<file path="config.mk">
export PLATFORM = ihp-sg13g2
export DESIGN_NAME = alert_circuit_breaker_flat
export DESIGN_NICKNAME = d
export VERILOG_FILES = /design/src/rtl/nanotrade_pkg.sv /design/src/rtl/alert_circuit_breaker_if.sv /design/src/rtl/nt_sat_counter.sv /design/src/rtl/alert_circuit_breaker.sv /design/src/flat_wrapper.sv
export SDC_FILE = /design/constraint.sdc
export NUM_CORES = 1
export LEC_CHECK = 0
export ABC_AREA = 0
export BUFFER_PORTS_ARGS = -buffer_cell sg13g2_buf_4
export CAP_MARGIN = 20
export CORE_MARGIN = 20
export CORE_UTILIZATION = 25
export DETAILED_ROUTE_END_ITERATION = 10
export HOLD_SLACK_MARGIN = 0.06
export PLACE_DENSITY = 0.43
export SLEW_MARGIN = 40
export SYNTH_ARGS = -nofsm -noshare
export SYNTH_HDL_FRONTEND = slang
export SYNTH_HIERARCHICAL = 1
export SYNTH_SLANG_ARGS = --single-unit
</file>
<file path="constraint.sdc">
create_clock -name clk -period 1.3 [get_ports clk]
set_clock_uncertainty 0.05 [all_clocks]
set_input_delay 0.26 -clock clk [delete_from_list [all_inputs] [get_ports clk]]
set_output_delay 0.26 -clock clk [all_outputs]
set_load 0.01 [all_outputs]
</file>
<file path="src/rtl/nanotrade_pkg.sv">
// Shared encodings and constants for the nanotrade alerting blocks.
package nanotrade_pkg;

  typedef enum logic [1:0] {
    CB_NORMAL   = 2'd0,
    CB_WARN     = 2'd1,
    CB_HALT     = 2'd2,
    CB_COOLDOWN = 2'd3
  } cb_state_e;

  localparam int ALERT_FLASH_BIT = 7;
  localparam logic [2:0] PRIO_FLASH = 3'd7;

endpackage

</file>
<file path="src/rtl/alert_circuit_breaker_if.sv">
// Alert bundle in, breaker status out; the slave side is the breaker itself.
interface alert_circuit_breaker_if;

  logic       alert_any;
  logic [2:0] alert_priority;
  logic [2:0] alert_type;
  logic [7:0] alert_bitmap;
  logic       ack;
  logic       trade_halt;
  logic [1:0] state;
  logic [7:0] sticky_bitmap;
  logic       latched_valid;
  logic [2:0] latched_type;
  logic [2:0] latched_prio;
  logic [7:0] event_count;
  logic [3:0] halt_count;
  logic       halt_irq;

  modport master (
    output alert_any, alert_priority, alert_type, alert_bitmap, ack,
    input  trade_halt, state, sticky_bitmap, latched_valid, latched_type,
           latched_prio, event_count, halt_count, halt_irq
  );

  modport slave (
    input  alert_any, alert_priority, alert_type, alert_bitmap, ack,
    output trade_halt, state, sticky_bitmap, latched_valid, latched_type,
           latched_prio, event_count, halt_count, halt_irq
  );

endinterface

</file>
<file path="src/rtl/nt_sat_counter.sv">
// Up-counter with clear and saturation: next = sat((clr ? 0 : count) + inc).
module nt_sat_counter #(
  parameter int WIDTH = 8,
  parameter int MAX   = (1 << WIDTH) - 1
) (
  input  logic             clk,
  input  logic             rst,
  input  logic             i_inc,
  input  logic             i_clr,
  output logic [WIDTH-1:0] o_count
);

  localparam logic [WIDTH-1:0] MAX_V = WIDTH'(MAX);

  logic [WIDTH-1:0] r_count;
  logic [WIDTH-1:0] w_base;

  assign w_base  = i_clr ? '0 : r_count;
  assign o_count = r_count;

  always_ff @(posedge clk) begin
    if (rst) r_count <= '0;
    else     r_count <= (i_inc && (w_base < MAX_V)) ? w_base + WIDTH'(1) : w_base;
  end

endmodule

</file>
<file path="src/rtl/alert_circuit_breaker.sv">
// Circuit breaker: sticky alert state plus a registered trade halt driven by
// a NORMAL/WARN/HALT/COOLDOWN FSM sharing one down-counting timer.
//   state    | meaning
//   NORMAL   | trading, no qualifying alert pending
//   WARN     | qualifying warning seen, quiet timer running
//   HALT     | trading halted, flash flags keep re-arming the timer
//   COOLDOWN | halt over, any flash flag re-halts immediately
module alert_circuit_breaker
  import nanotrade_pkg::*;
#(
  parameter int PERSIST     = 4,
  parameter int HOLD_CYCLES = 64,
  parameter int HALT_CYCLES = 256,
  parameter int WARN_PRIO   = 4
) (
  input logic                    clk,
  input logic                    rst,
  alert_circuit_breaker_if.slave cb
);

  localparam int TW = (HALT_CYCLES > 1) ? $clog2(HALT_CYCLES) : 1;
  localparam logic [TW-1:0] HALT_LOAD = TW'(HALT_CYCLES - 1);
  localparam logic [TW-1:0] HOLD_LOAD = TW'(HOLD_CYCLES - 1);

  cb_state_e     r_state, w_state_nxt;
  logic [TW-1:0] r_timer, w_timer_nxt;
  logic          r_halt, r_irq, r_prev_any;
  logic [7:0]    r_sticky;
  logic          r_lv;
  logic [2:0]    r_lt, r_lp;
  logic [3:0]    w_pc;
  logic          w_flash, w_qw, w_trip, w_entry, w_tz, w_take;

  assign w_flash = cb.alert_bitmap[ALERT_FLASH_BIT];
  assign w_qw    = cb.alert_any && (int'(cb.alert_priority) >= WARN_PRIO);
  assign w_trip  = w_flash && (int'(w_pc) + 1 >= PERSIST);
  assign w_tz    = (r_timer == '0);
  assign w_take  = cb.alert_any && (cb.ack || !r_lv || (cb.alert_priority >= r_lp));

  always_ff @(posedge clk) begin
    if (rst) r_state <= CB_NORMAL;
    else     r_state <= w_state_nxt;
  end

  always_comb begin
    w_state_nxt = r_state;
    unique case (r_state)
      CB_NORMAL:   if (w_trip) w_state_nxt = CB_HALT;
                   else if (w_qw) w_state_nxt = CB_WARN;
      CB_WARN:     if (w_trip) w_state_nxt = CB_HALT;
                   else if (!w_qw && w_tz) w_state_nxt = CB_NORMAL;
      CB_HALT:     if (!w_flash && w_tz) w_state_nxt = CB_COOLDOWN;
      CB_COOLDOWN: if (w_flash) w_state_nxt = CB_HALT;
                   else if (w_tz) w_state_nxt = CB_NORMAL;
      default:     w_state_nxt = CB_NORMAL;
    endcase
  end

  // Entry into HALT outranks any reload or expiry of the shared timer.
  always_comb begin
    w_entry     = (w_state_nxt == CB_HALT) && (r_state != CB_HALT);
    w_timer_nxt = r_timer;
    if (w_entry) w_timer_nxt = HALT_LOAD;
    else begin
      unique case (r_state)
        CB_NORMAL:   if (w_state_nxt == CB_WARN) w_timer_nxt = HOLD_LOAD;
        CB_WARN:     if (w_qw) w_timer_nxt = HOLD_LOAD;
                     else if (!w_tz) w_timer_nxt = r_timer - TW'(1);
        CB_HALT:     if (w_flash) w_timer_nxt = HALT_LOAD;
                     else if (w_tz) w_timer_nxt = HOLD_LOAD;
                     else w_timer_nxt = r_timer - TW'(1);
        CB_COOLDOWN: if (!w_tz) w_timer_nxt = r_timer - TW'(1);
        default:     w_timer_nxt = '0;
      endcase
    end
  end

  always_ff @(posedge clk) begin
    if (rst) begin
      r_timer    <= '0;
      r_halt     <= 1'b0;
      r_irq      <= 1'b0;
      r_prev_any <= 1'b0;
      r_sticky   <= '0;
      r_lv       <= 1'b0;
      r_lt       <= '0;
      r_lp       <= '0;
    end else begin
      r_timer    <= w_timer_nxt;
      r_halt     <= (w_state_nxt == CB_HALT);
      r_irq      <= w_entry;
      r_prev_any <= cb.alert_any;
      r_sticky   <= (cb.ack ? 8'h00 : r_sticky) | cb.alert_bitmap;
      if (w_take) begin
        r_lv <= 1'b1;
        r_lt <= cb.alert_type;
        r_lp <= cb.alert_priority;
      end else if (cb.ack) begin
        r_lv <= 1'b0;
        r_lt <= '0;
        r_lp <= '0;
      end
    end
  end

  nt_sat_counter #(.WIDTH(4), .MAX(PERSIST)) u_pc (
    .clk(clk), .rst(rst), .i_inc(w_flash), .i_clr(!w_flash), .o_count(w_pc)
  );

  nt_sat_counter #(.WIDTH(8), .MAX(255)) u_evt (
    .clk(clk), .rst(rst), .i_inc(cb.alert_any && !r_prev_any), .i_clr(cb.ack),
    .o_count(cb.event_count)
  );

  nt_sat_counter #(.WIDTH(4), .MAX(15)) u_halt (
    .clk(clk), .rst(rst), .i_inc(w_entry), .i_clr(1'b0), .o_count(cb.halt_count)
  );

  assign cb.trade_halt    = r_halt;
  assign cb.halt_irq      = r_irq;
  assign cb.state         = r_state;
  assign cb.sticky_bitmap = r_sticky;
  assign cb.latched_valid = r_lv;
  assign cb.latched_type  = r_lt;
  assign cb.latched_prio  = r_lp;

endmodule

</file>
<file path="src/flat_wrapper.sv">
// flat-port wrapper written by rule: the top's interface ports become plain ports
module alert_circuit_breaker_flat import nanotrade_pkg::*;
#(
  parameter int PERSIST     = 4,
  parameter int HOLD_CYCLES = 64,
  parameter int HALT_CYCLES = 256,
  parameter int WARN_PRIO   = 4
)
  (clk, rst, cb_alert_any, cb_alert_priority, cb_alert_type, cb_alert_bitmap, cb_ack, cb_trade_halt, cb_state, cb_sticky_bitmap, cb_latched_valid, cb_latched_type, cb_latched_prio, cb_event_count, cb_halt_count, cb_halt_irq);
  alert_circuit_breaker_if cb_i ();
  input logic clk;
  input logic rst;
  input wire logic [$bits(cb_i.alert_any)-1:0] cb_alert_any;
  input wire logic [$bits(cb_i.alert_priority)-1:0] cb_alert_priority;
  input wire logic [$bits(cb_i.alert_type)-1:0] cb_alert_type;
  input wire logic [$bits(cb_i.alert_bitmap)-1:0] cb_alert_bitmap;
  input wire logic [$bits(cb_i.ack)-1:0] cb_ack;
  output wire logic [$bits(cb_i.trade_halt)-1:0] cb_trade_halt;
  output wire logic [$bits(cb_i.state)-1:0] cb_state;
  output wire logic [$bits(cb_i.sticky_bitmap)-1:0] cb_sticky_bitmap;
  output wire logic [$bits(cb_i.latched_valid)-1:0] cb_latched_valid;
  output wire logic [$bits(cb_i.latched_type)-1:0] cb_latched_type;
  output wire logic [$bits(cb_i.latched_prio)-1:0] cb_latched_prio;
  output wire logic [$bits(cb_i.event_count)-1:0] cb_event_count;
  output wire logic [$bits(cb_i.halt_count)-1:0] cb_halt_count;
  output wire logic [$bits(cb_i.halt_irq)-1:0] cb_halt_irq;
  assign cb_i.alert_any = cb_alert_any;
  assign cb_i.alert_priority = cb_alert_priority;
  assign cb_i.alert_type = cb_alert_type;
  assign cb_i.alert_bitmap = cb_alert_bitmap;
  assign cb_i.ack = cb_ack;
  assign cb_trade_halt = cb_i.trade_halt;
  assign cb_state = cb_i.state;
  assign cb_sticky_bitmap = cb_i.sticky_bitmap;
  assign cb_latched_valid = cb_i.latched_valid;
  assign cb_latched_type = cb_i.latched_type;
  assign cb_latched_prio = cb_i.latched_prio;
  assign cb_event_count = cb_i.event_count;
  assign cb_halt_count = cb_i.halt_count;
  assign cb_halt_irq = cb_i.halt_irq;
  alert_circuit_breaker #(.PERSIST(PERSIST), .HOLD_CYCLES(HOLD_CYCLES), .HALT_CYCLES(HALT_CYCLES), .WARN_PRIO(WARN_PRIO)) u_core (.clk(clk), .rst(rst), .cb(cb_i));
endmodule
</file>
==> results of run 1 <==
-- worst max path at each step --
| stage | depth (start not counted) | from | slack, ps | endpoint |
|---|---|---|---|---|
| 2_1_floorplan | 6 | cb_alert_any | 160 | u_core/u_evt/o_count[4]$_SDFF_PP0_ |
| 3_3_place_gp | 7 | cb_alert_any | 90 | u_core/u_evt/o_count[4]$_SDFF_PP0_ |
| 3_5_place_dp | 7 | cb_alert_any | 80 | u_core/u_evt/o_count[4]$_SDFF_PP0_ |
| 4_1_cts | 7 | u_core/u_pc/o_count[3]$_SDFF_PP0_ | 110 | u_core/u_halt/o_count[3]$_SDFF_PP0_ |
| 5_1_grt | 5 | u_core/r_timer[2]$_SDFFE_PP0P_ | 40 | u_core/cb.state[0]$_SDFF_PP0_ |
| 6_report | 6 | u_core/u_pc/o_count[3]$_SDFF_PP0_ | 120 | u_core/r_timer[4]$_SDFFE_PP0P_ |
-- state kept, by name (all words and copies together), names as in the netlist --
register                 count
u_core/u_halt/o_count        4
u_core/cb.halt_irq           1
u_core/cb.latched_prio       3
u_core/cb.state              2
u_core/cb.sticky_bitmap      8
u_core/cb.latched_valid      1
u_core/u_pc/o_count          4
u_core/r_prev_any            1
u_core/r_timer               8
u_core/cb.latched_type       3
u_core/cb.trade_halt         1
u_core/u_evt/o_count         8
-- cell usage in the layout (no fill, tap or decap), types with 4 or more instances in the layout --
| cell type | count |
|---|---|
| sg13g2_tiehi | 44 |
| sg13g2_nand2_1 | 17 |
| sg13g2_nand4_1 | 7 |
| sg13g2_nand2b_1 | 8 |
| sg13g2_inv_1 | 24 |
| sg13g2_nor3_1 | 6 |
| sg13g2_buf_4 | 57 |
| sg13g2_tielo | 4 |
| sg13g2_nand3_1 | 9 |
| sg13g2_and2_1 | 4 |
| sg13g2_a21oi_1 | 40 |
| sg13g2_a21o_1 | 4 |
| sg13g2_dfrbpq_1 | 44 |
| sg13g2_o21ai_1 | 16 |
| sg13g2_and4_1 | 4 |
| sg13g2_or2_1 | 4 |
| sg13g2_nor2_1 | 29 |
| sg13g2_buf_1 | 15 |
| sg13g2_nand3b_1 | 8 |
| sg13g2_nor3_2 | 4 |
| sg13g2_nor2b_1 | 5 |
-- final cells by class --
cell class	count	area [um^2]
Tie cell	48	348
Clock inverter	4	21.8
Sequential cell	44	2160
Clock buffer	9	131
Inverter	20	109
Multi-Input combinational cell	183	1770
Timing Repair Buffer	64	815
Fill cell	1071	10600
-- timing repair --
item / in CTS / in global routing
hold endpoints to repair: 0 / 0
setup endpoints to repair: 0 / 2
hold buffers: 0 / 0
resized for setup: 0 / 1
-- layer usage --
metal / global-route usage, % / vias to the layer above / part of all wire, %
Metal1: - / 1108 / -
Metal2: 11.0 / 848 / 58
Metal5: 0 / - / 0
Metal3: 6.24 / 14 / 41
Metal4: 0 / 0 / 0.68
-- where the power goes --
group | internal (W) | switching, W | total (W)
clock | 0.000264 | 0.000319 | 0.000584
combinational | 0.000135 | 0.000149 | 0.000284
sequential | 0.00191 | 0.0000497 | 0.00196
-- stage by stage --
stage               total power, W  worst slack (ps)  cell area (um^2)
floorplan                  0.00214               162              4410
global placement           0.00227              94.5              5190
detailed placement         0.00227              79.0              5190
CTS                        0.00287               113              5340
global route               0.00296              38.2              5350
finish                     0.00283               121              5350
-- cell families after synthesis --
kind of cell	count (synthesis)	share of synthesized area [%]
other cells	5	0.885
compound gates	66	15.5
xor+xnor	2	0.708
simple gates	115	26.7
flops	44	52.6
buf+inv	25	3.59
-- critical path, cell delays in order (launching register included) --
cell	delay (ps)
sg13g2_dfrbpq_1	200
sg13g2_or2_1	130
sg13g2_or3_1	160
sg13g2_a22oi_1	170
sg13g2_buf_2	170
sg13g2_o21ai_1	80
sg13g2_a21o_1	130
==> flow_results.xml, run 1 <==
<?xml version="1.0" encoding="UTF-8"?>
<metrics>
  <group name="critical_path">
    <metric name="endpoint_kind" unit="">flip-flop</metric>
    <metric name="timing.critical_path.arrival" unit="ps">1250</metric>
    <metric name="path_class" unit="">reg2reg</metric>
    <metric name="worst-endpoint-required" unit="ps">1370</metric>
    <metric name="worstPathMaxFanout" unit="">7</metric>
    <metric name="ff2ff_setup_slack" unit="ps">120</metric>
    <metric name="worstRegToRegCells" unit="">6</metric>
    <metric name="worst_setup_path_start_kind" unit="">flip-flop</metric>
    <metric name="rr_startpoint" unit="">u_core/u_pc/o_count[3]$_SDFF_PP0_</metric>
    <metric name="reg2reg_to" unit="">u_core/r_timer[4]$_SDFFE_PP0P_</metric>
  </group>
  <group name="min_path">
    <metric name="hold-path-endpoint" unit="">u_core/cb.sticky_bitmap[0]$_SDFF_PP0_</metric>
    <metric name="min-delay-path-class" unit="">in2reg</metric>
    <metric name="hold_path.startpoint" unit="">cb_alert_bitmap[0]</metric>
    <metric name="worst_hold_path.num_cells" unit="">3</metric>
  </group>
  <group name="place">
    <metric name="placedCellCount" unit="">359</metric>
    <metric name="dpl.hpwl" unit="um">6460</metric>
    <metric name="io_buffers" unit="">48</metric>
    <metric name="globalplace.congestion" unit="">0.476</metric>
  </group>
  <group name="yosys">
    <metric name="syn_inst" unit="">257</metric>
    <metric name="synth_top_area_share" unit="%">52.6</metric>
    <metric name="synth-warning-count" unit="">7</metric>
    <metric name="postSynth.topFlopCell" unit="">sg13g2_dfrbpq_1</metric>
    <metric name="synth-seq-area-share" unit="%">52.6</metric>
    <metric name="syn-mean-instance-area" unit="um^2">15.9</metric>
    <metric name="syn_area" unit="um^2">4100</metric>
    <metric name="cell_types_occupying_the_most_area_after_synthesis" unit="">sg13g2_dfrbpq_1, sg13g2_a21oi_1, sg13g2_nor2_1</metric>
    <metric name="synth.most_common_cell" unit="">sg13g2_dfrbpq_1</metric>
    <metric name="most_frequent_cells_after_synthesis" unit="">sg13g2_dfrbpq_1, sg13g2_a21oi_1, sg13g2_nor2_1</metric>
    <metric name="synth-seq-cells" unit="">44</metric>
    <metric name="synth_largest_area_cell" unit="">sg13g2_dfrbpq_1</metric>
    <metric name="synth.distinct_cells" unit="">31</metric>
  </group>
  <group name="drt">
    <metric name="drtAntennaViolNets" unit="">0</metric>
    <metric name="routed-wl-metal3" unit="um">3390</metric>
    <metric name="drt-initial-drc-count" unit="">90</metric>
    <metric name="average_wire_length_per_cell_after_detail_routing" unit="um">22.2</metric>
    <metric name="num_vias" unit="">1970</metric>
    <metric name="vias_per_cell" unit="">5.30</metric>
    <metric name="detail_route.drc_violations" unit="">0</metric>
    <metric name="routed_wirelength" unit="um">8240</metric>
    <metric name="firstDrtPassIters" unit="">5</metric>
    <metric name="dr_wl_metal4" unit="um">56</metric>
    <metric name="detail_route.wirelength.metal2" unit="um">4790</metric>
  </group>
  <group name="timing">
    <metric name="finalCriticalPeriod" unit="ps">1180</metric>
    <metric name="hold_viol" unit="">0</metric>
    <metric name="max_slew_margin" unit="%">89.1</metric>
    <metric name="tightest_slew" unit="ps">273</metric>
    <metric name="min_period_over_period" unit="%">90.7</metric>
    <metric name="report.final.setup_viol" unit="">0</metric>
    <metric name="final_max_slew_viol_count" unit="">0</metric>
    <metric name="unrepaired_setup_endpoints_after_global_routing" unit="">no</metric>
    <metric name="fmax" unit="GHz">0.848</metric>
    <metric name="setup-tns-final" unit="ps">0</metric>
    <metric name="finalHoldWorstSlack" unit="ps">133</metric>
    <metric name="drv_fanout" unit="">0</metric>
  </group>
  <group name="grt">
    <metric name="gr-total-overflow" unit="">0</metric>
    <metric name="antenna_violations_before_repair" unit="">0</metric>
    <metric name="grt_pass1_wl" unit="um">13100</metric>
    <metric name="grt_use_total" unit="%">4.16</metric>
    <metric name="vias_in_the_first_global_route" unit="">2041</metric>
    <metric name="grt_start_max_net_pins" unit="">9</metric>
  </group>
  <group name="layout">
    <metric name="drive_above_1_share" unit="%">18.3</metric>
    <metric name="utilization" unit="%">33.6</metric>
    <metric name="final-instance-count-excl-fill" unit="">372</metric>
    <metric name="synthToLayoutAreaGrowth" unit="%">30.4</metric>
    <metric name="n_antenna_cell" unit="">0</metric>
    <metric name="fin_nets" unit="">388</metric>
  </group>
  <group name="floorplan">
    <metric name="io_pins" unit="">49</metric>
    <metric name="tapcell.inserted" unit="">0</metric>
    <metric name="placement_rows" unit="">33</metric>
    <metric name="full_die_area" unit="um^2">28200</metric>
    <metric name="start_util" unit="%">25.7</metric>
    <metric name="die_y" unit="um">168</metric>
    <metric name="dieWidth" unit="um">168</metric>
    <metric name="core_area" unit="um^2">15900</metric>
  </group>
  <group name="outcome">
    <metric name="result_of_the_run" unit="">finished, final reports clean</metric>
  </group>
  <group name="cts">
    <metric name="clock_tree_from_tritoncts" unit="">built</metric>
    <metric name="cts.root.buffer_cell" unit="">sg13g2_buf_4</metric>
    <metric name="clk_path_buf_depth" unit="">2</metric>
    <metric name="clk-insertion-delay-late" unit="ps">230</metric>
    <metric name="inserted_clock_buffers" unit="">9</metric>
    <metric name="clock_sinks" unit="">44</metric>
    <metric name="postCtsSetupBuffers" unit="">0</metric>
    <metric name="cts_htree_levels" unit="">3</metric>
    <metric name="clkSlewWorstSetupHoldPaths" unit="ps">50</metric>
  </group>
  <group name="pwr">
    <metric name="power-per-cell-area" unit="nW/um^2">529</metric>
    <metric name="leakagePower" unit="nW">682</metric>
    <metric name="vdd_ir_drop_max" unit="uV">2970</metric>
  </group>
  <group name="flow_run">
    <metric name="drv_cap" unit="">0</metric>
  </group>
</metrics>
Note: power is estimated with default switching activity, not from simulation.
==> run 2, diff against run 1 <==
==> constraint.sdc (replaced) <==
create_clock -name clk -period 1.4 [get_ports clk]
set_clock_uncertainty 0.05 [all_clocks]
set_input_delay 0.28 -clock clk [delete_from_list [all_inputs] [get_ports clk]]
set_output_delay 0.28 -clock clk [all_outputs]
set_load 0.01 [all_outputs]
==> flow_results.xml, run 2 (synthesis results as in run 1) <==
<?xml version="1.0" encoding="UTF-8"?>
<metrics>
  <group name="floorplan">
    <metric name="dieWidth" unit="um">168</metric>
    <metric name="tapcell.inserted" unit="">0</metric>
    <metric name="full_die_area" unit="um^2">28200</metric>
    <metric name="io_pins" unit="">49</metric>
    <metric name="die_y" unit="um">168</metric>
    <metric name="placement_rows" unit="">33</metric>
    <metric name="start_util" unit="%">25.7</metric>
    <metric name="core_area" unit="um^2">15900</metric>
  </group>
  <group name="layout">
    <metric name="utilization" unit="%">33.5</metric>
    <metric name="fin_nets" unit="">387</metric>
    <metric name="synthToLayoutAreaGrowth" unit="%">30.1</metric>
    <metric name="final-instance-count-excl-fill" unit="">371</metric>
    <metric name="mostFrequentLayoutCell" unit="">sg13g2_buf_4</metric>
    <metric name="n_antenna_cell" unit="">0</metric>
    <metric name="mostFrequentLayoutCells" unit="">sg13g2_buf_4, sg13g2_dfrbpq_1, sg13g2_tiehi</metric>
    <metric name="drive_above_1_share" unit="%">18.1</metric>
  </group>
  <group name="drt">
    <metric name="routed_wirelength" unit="um">8260</metric>
    <metric name="detail_route.drc_violations" unit="">0</metric>
    <metric name="num_vias" unit="">1992</metric>
    <metric name="vias_per_cell" unit="">5.37</metric>
    <metric name="drt-initial-drc-count" unit="">92</metric>
    <metric name="average_wire_length_per_cell_after_detail_routing" unit="um">22.3</metric>
    <metric name="drtAntennaViolNets" unit="">0</metric>
    <metric name="firstDrtPassIters" unit="">4</metric>
  </group>
  <group name="cts">
    <metric name="clock_tree_from_tritoncts" unit="">built</metric>
    <metric name="clk-insertion-delay-late" unit="ps">230</metric>
    <metric name="clkSlewWorstSetupHoldPaths" unit="ps">50</metric>
    <metric name="clock_sinks" unit="">44</metric>
    <metric name="inserted_clock_buffers" unit="">9</metric>
    <metric name="cts.root.buffer_cell" unit="">sg13g2_buf_4</metric>
    <metric name="clk_path_buf_depth" unit="">2</metric>
    <metric name="cts_repair_resize_count" unit="">0</metric>
    <metric name="cts_htree_levels" unit="">3</metric>
    <metric name="cts.hold.buffers_added" unit="">0</metric>
    <metric name="postCtsSetupBuffers" unit="">0</metric>
  </group>
  <group name="grt">
    <metric name="grtUsagemetal3" unit="%">6.20</metric>
    <metric name="vias_in_the_first_global_route" unit="">2064</metric>
    <metric name="grt_start_max_net_pins" unit="">9</metric>
    <metric name="grt_use_total" unit="%">4.21</metric>
    <metric name="gr-total-overflow" unit="">0</metric>
    <metric name="busiest_layer" unit="">Metal2</metric>
    <metric name="metal4_demand_to_capacity_share_in_global_routing" unit="%">0</metric>
    <metric name="use_metal2" unit="%">11.3</metric>
    <metric name="grt_pass1_wl" unit="um">13300</metric>
    <metric name="antenna_violations_before_repair" unit="">0</metric>
  </group>
  <group name="timing">
    <metric name="drv_fanout" unit="">0</metric>
    <metric name="report.final.setup_viol" unit="">0</metric>
    <metric name="setup-tns-final" unit="ps">0</metric>
    <metric name="hold_viol" unit="">0</metric>
    <metric name="max_slew_margin" unit="%">89.3</metric>
    <metric name="unrepaired_setup_endpoints_after_global_routing" unit="">no</metric>
    <metric name="min_period_over_period" unit="%">88.1</metric>
    <metric name="finalWorstSetupSlack" unit="ps">166</metric>
    <metric name="tightest_slew" unit="ps">269</metric>
    <metric name="final_max_slew_viol_count" unit="">0</metric>
    <metric name="finalCriticalPeriod" unit="ps">1230</metric>
    <metric name="fmax" unit="GHz">0.810</metric>
  </group>
  <group name="critical_path">
    <metric name="path_class" unit="">reg2reg</metric>
    <metric name="worst_setup_path_start_kind" unit="">flip-flop</metric>
    <metric name="worstPathMaxFanout" unit="">7</metric>
    <metric name="endpoint_kind" unit="">flip-flop</metric>
    <metric name="worst-endpoint-required" unit="ps">1470</metric>
    <metric name="worstRegToRegCells" unit="">6</metric>
    <metric name="timing.critical_path.arrival" unit="ps">1300</metric>
  </group>
  <group name="min_path">
    <metric name="min-delay-path-class" unit="">in2reg</metric>
    <metric name="worst_hold_path.num_cells" unit="">3</metric>
  </group>
  <group name="pwr">
    <metric name="vdd_ir_drop_max" unit="uV">5270</metric>
    <metric name="leakagePower" unit="nW">679</metric>
    <metric name="power" unit="W">0.00263</metric>
    <metric name="power-per-cell-area" unit="nW/um^2">493</metric>
  </group>
  <group name="place">
    <metric name="io_buffers" unit="">48</metric>
    <metric name="dpl.hpwl" unit="um">6390</metric>
    <metric name="place_worst_setup_slack" unit="ps">123</metric>
    <metric name="globalplace.congestion" unit="">0.479</metric>
    <metric name="placedCellCount" unit="">358</metric>
  </group>
  <group name="outcome">
    <metric name="result_of_the_run" unit="">finished, final reports clean</metric>
  </group>
  <group name="flow_run">
    <metric name="drv_cap" unit="">0</metric>
  </group>
</metrics>
-- run 2: path summary, 6_finish.rpt --
path                                          startpoint                                endpoint  slack, ps
hold reg to reg   u_core/cb.latched_type[1]$_SDFFE_PP0P_  u_core/cb.latched_type[1]$_SDFFE_PP0P_        270
setup / recovery       u_core/u_pc/o_count[2]$_SDFF_PP0_          u_core/r_timer[4]$_SDFFE_PP0P_        170
hold / removal                        cb_alert_bitmap[1]   u_core/cb.sticky_bitmap[1]$_SDFF_PP0_        160
setup reg to reg       u_core/u_pc/o_count[2]$_SDFF_PP0_          u_core/r_timer[4]$_SDFFE_PP0P_        170
-- run 2: final cells by class --
type,count,area [um^2]
inverters,20,109
clock inverters,4,21.8
multi-input cells,183,1760
tie cells,48,348
fillers,1079,10600
clock buffers,9,131
repair buffers,63,807
flip-flops and latches,44,2160
-- run 2: report_power, final --
| part | internal, W | switching, W | total, W |
|---|---|---|---|
| combinational | 0.000124 | 0.000137 | 0.000261 |
| clock | 0.000245 | 0.000300 | 0.000546 |
| sequential | 0.00177 | 0.0000476 | 0.00182 |
-- run 2: through the flow --
step / cell area (um^2) / hold slack (ps)
2_1_floorplan: 4410 / 239
3_3_place_gp: 5180 / 253
3_5_place_dp: 5180 / 256
4_1_cts: 5330 / 139
5_1_grt: 5330 / 131
6_report: 5330 / 157
-- run 2: critical path: stages, from the launching register on --
cell and delay, ps:
sg13g2_dfrbpq_1 220, sg13g2_or2_1 130, sg13g2_or3_1 160, sg13g2_a22oi_1 170
sg13g2_buf_1 190, sg13g2_a21oi_1 90, sg13g2_a21o_1 110
-- run 2: per-layer routing --
metal	up-vias	wire, um
Metal2	856	4790
Metal3	32	3340
Metal4	0	129
Metal5	-	0
Metal1	1104	-
==> run 3, diff against run 2 <==
--- a/config.mk
+++ b/config.mk
@@ -12,9 +12,8 @@
 export CORE_UTILIZATION = 25
 export DETAILED_ROUTE_END_ITERATION = 10
 export HOLD_SLACK_MARGIN = 0.06
-export PLACE_DENSITY = 0.43
+export PLACE_DENSITY = 0.44
 export SLEW_MARGIN = 40
 export SYNTH_ARGS = -nofsm -noshare
 export SYNTH_HDL_FRONTEND = slang
-export SYNTH_HIERARCHICAL = 1
 export SYNTH_SLANG_ARGS = --single-unit
==> flow_results.xml, run 3 <==
<?xml version="1.0" encoding="UTF-8"?>
<metrics>
  <group name="outcome">
    <metric name="result_of_the_run" unit="">finished, final reports clean</metric>
  </group>
  <group name="critical_path">
    <metric name="endpoint_kind" unit="">flip-flop</metric>
    <metric name="timing.critical_path.arrival" unit="ps">1280</metric>
    <metric name="worstRegToRegCells" unit="">6</metric>
    <metric name="worst-endpoint-required" unit="ps">1470</metric>
    <metric name="worst_setup_path_start_kind" unit="">flip-flop</metric>
    <metric name="worstPathMaxFanout" unit="">7</metric>
    <metric name="path_class" unit="">reg2reg</metric>
  </group>
  <group name="timing">
    <metric name="setup-tns-final" unit="ps">0</metric>
    <metric name="unrepaired_setup_endpoints_after_global_routing" unit="">no</metric>
    <metric name="finalWorstSetupSlack" unit="ps">192</metric>
    <metric name="max_slew_margin" unit="%">90.5</metric>
    <metric name="tightest_slew" unit="ps">238</metric>
    <metric name="fmax" unit="GHz">0.828</metric>
    <metric name="finalHoldWorstSlack" unit="ps">142</metric>
    <metric name="report.final.setup_viol" unit="">0</metric>
    <metric name="hold_viol" unit="">0</metric>
    <metric name="finalCriticalPeriod" unit="ps">1210</metric>
    <metric name="min_period_over_period" unit="%">86.3</metric>
    <metric name="final_max_slew_viol_count" unit="">0</metric>
    <metric name="drv_fanout" unit="">0</metric>
  </group>
  <group name="drt">
    <metric name="drtAntennaViolNets" unit="">0</metric>
    <metric name="vias_per_cell" unit="">5.27</metric>
    <metric name="firstDrtPassIters" unit="">4</metric>
    <metric name="detail_route.drc_violations" unit="">0</metric>
    <metric name="num_vias" unit="">1882</metric>
    <metric name="drt-initial-drc-count" unit="">48</metric>
    <metric name="average_wire_length_per_cell_after_detail_routing" unit="um">22.7</metric>
    <metric name="routed_wirelength" unit="um">8100</metric>
  </group>
  <group name="cts">
    <metric name="clk-insertion-delay-late" unit="ps">230</metric>
    <metric name="clock_sinks" unit="">44</metric>
    <metric name="inserted_clock_buffers" unit="">9</metric>
    <metric name="clk_path_buf_depth" unit="">2</metric>
    <metric name="cts_htree_levels" unit="">3</metric>
    <metric name="clkSlewWorstSetupHoldPaths" unit="ps">50</metric>
    <metric name="clock_tree_from_tritoncts" unit="">built</metric>
    <metric name="cts.root.buffer_cell" unit="">sg13g2_buf_4</metric>
    <metric name="cts_repair_resize_count" unit="">0</metric>
    <metric name="postCtsSetupBuffers" unit="">0</metric>
    <metric name="cts.hold.buffers_added" unit="">0</metric>
  </group>
  <group name="place">
    <metric name="io_buffers" unit="">48</metric>
    <metric name="place_worst_setup_slack" unit="ps">131</metric>
    <metric name="detailed_place.area" unit="um^2">5040</metric>
    <metric name="globalplace.congestion" unit="">0.544</metric>
    <metric name="dpl.hpwl" unit="um">6400</metric>
  </group>
  <group name="floorplan">
    <metric name="io_pins" unit="">49</metric>
    <metric name="placement_rows" unit="">32</metric>
    <metric name="die_y" unit="um">166</metric>
    <metric name="full_die_area" unit="um^2">27700</metric>
    <metric name="start_util" unit="%">26.2</metric>
    <metric name="dieWidth" unit="um">166</metric>
    <metric name="core_area" unit="um^2">15300</metric>
    <metric name="tapcell.inserted" unit="">0</metric>
  </group>
  <group name="yosys">
    <metric name="cell_types_occupying_the_most_area_after_synthesis" unit="">sg13g2_dfrbpq_1, sg13g2_a21oi_1, sg13g2_nor2_1</metric>
    <metric name="postSynth.topFlopCell" unit="">sg13g2_dfrbpq_1</metric>
    <metric name="synth.distinct_cells" unit="">31</metric>
    <metric name="synth-seq-area-share" unit="%">53.9</metric>
    <metric name="synth-seq-cells" unit="">44</metric>
    <metric name="synth_top_area_share" unit="%">53.9</metric>
    <metric name="area_fraction_in_and_or_nand_and_nor_cells_after_synthesis" unit="%">23.7</metric>
    <metric name="synth_largest_area_cell" unit="">sg13g2_dfrbpq_1</metric>
    <metric name="syn-mean-instance-area" unit="um^2">16.2</metric>
    <metric name="most_frequent_cells_after_synthesis" unit="">sg13g2_dfrbpq_1, sg13g2_nor2_1, sg13g2_a21oi_1</metric>
    <metric name="largest_family_of_logic_cells_by_synthesized_area" unit="">simple AND/OR/NAND/NOR gates</metric>
    <metric name="compound_cell_area_share_of_the_yosys_netlist" unit="%">16.1</metric>
    <metric name="synth-warning-count" unit="">1</metric>
    <metric name="synth-xor-area-share" unit="%">2.18</metric>
    <metric name="synth.most_common_cell" unit="">sg13g2_dfrbpq_1</metric>
    <metric name="synth_mux_area_share" unit="%">0</metric>
    <metric name="syn_inst" unit="">246</metric>
    <metric name="syn_area" unit="um^2">4000</metric>
  </group>
  <group name="grt">
    <metric name="grt_start_max_net_pins" unit="">9</metric>
    <metric name="grtUsagemetal3" unit="%">6.97</metric>
    <metric name="gr-total-overflow" unit="">0</metric>
    <metric name="grt_pass1_wl" unit="um">12600</metric>
    <metric name="antenna_violations_before_repair" unit="">0</metric>
    <metric name="use_metal2" unit="%">9.47</metric>
    <metric name="metal4_demand_to_capacity_share_in_global_routing" unit="%">0</metric>
    <metric name="grt_use_total" unit="%">4.05</metric>
    <metric name="busiest_layer" unit="">Metal2</metric>
    <metric name="vias_in_the_first_global_route" unit="">1964</metric>
  </group>
  <group name="pwr">
    <metric name="vdd_ir_drop_max" unit="uV">4730</metric>
    <metric name="leakagePower" unit="nW">649</metric>
    <metric name="power-per-cell-area" unit="nW/um^2">498</metric>
  </group>
  <group name="layout">
    <metric name="mostFrequentLayoutCells" unit="">sg13g2_buf_4, sg13g2_dfrbpq_1, sg13g2_tiehi</metric>
    <metric name="mostFrequentLayoutCell" unit="">sg13g2_buf_4</metric>
    <metric name="n_antenna_cell" unit="">0</metric>
    <metric name="finalInstanceArea" unit="um^2">5190</metric>
    <metric name="synthToLayoutAreaGrowth" unit="%">30.0</metric>
    <metric name="drive_above_1_share" unit="%">18.5</metric>
    <metric name="utilization" unit="%">34.0</metric>
    <metric name="fin_nets" unit="">373</metric>
    <metric name="num-fill-cells" unit="">1020</metric>
  </group>
  <group name="min_path">
    <metric name="min-delay-path-class" unit="">in2reg</metric>
    <metric name="worst_hold_path.num_cells" unit="">2</metric>
  </group>
  <group name="flow_run">
    <metric name="drv_cap" unit="">0</metric>
  </group>
</metrics>
[run 3: layer usage]
layer / vias up / wire [um]
Metal1: 1054 / -
Metal3: 15 / 3830
Metal5: - / 9
Metal2: 811 / 4190
Metal4: 2 / 65
[run 3: final timing paths]
| check | end | start | slack (ps) |
|---|---|---|---|
| setup / recovery | u_core.r_timer[4]$_SDFFE_PP0P_ | u_core.u_pc.o_count[3]$_SDFF_PP0_ | 190 |
| hold / removal | u_core.cb.state[1]$_SDFF_PP0_ | rst | 140 |
| setup reg to reg | u_core.r_timer[4]$_SDFFE_PP0P_ | u_core.u_pc.o_count[3]$_SDFF_PP0_ | 190 |
| hold reg to reg | u_core.cb.sticky_bitmap[6]$_SDFF_PP0_ | u_core.cb.sticky_bitmap[6]$_SDFF_PP0_ | 260 |
[run 3: area by class of cell]
cell class | count | area [um^2] | area share, %
clock inverter | 4 | 21.8 | 0.419
sequential | 44 | 2160 | 41.5
clock buffer | 9 | 131 | 2.51
timing repair buffer | 63 | 807 | 15.5
inverter | 15 | 83.5 | 1.61
multi-input combinational | 178 | 1680 | 32.3
tie | 44 | 319 | 6.15
[run 3: where the power goes]
part	internal [W]	switching, W
Clock	0.000245	0.000298
Combinational	0.000115	0.000132
Sequential	0.00176	0.0000308
Total	0.00212	0.000461
[run 3: logic make-up (layout without fill, tap and decap cells)]
kind of cell	count (synthesis)	count (layout)
AO/OA/AOI/OAI	63	63
XOR/XNOR	6	6
buffers and inverters	23	91
flip-flops	44	44
other	1	44
AND/OR/NAND/NOR	109	109
[run 3: per-stage QoR]
step | cells | total power, W
floorplan | 289 | 0.00196
global placement | 344 | 0.00207
detailed placement | 344 | 0.00207
CTS | 357 | 0.00263
global route | 357 | 0.00270
finish | 357 | 0.00259
[run 3: critical path, cell delays in order, from the launching register on]
cell             delay (ps)
sg13g2_dfrbpq_1         200
sg13g2_nor2_2           100
sg13g2_nand3_1          130
sg13g2_a22oi_1          230
sg13g2_buf_2            190
sg13g2_a21oi_1           80
sg13g2_a21o_1           110
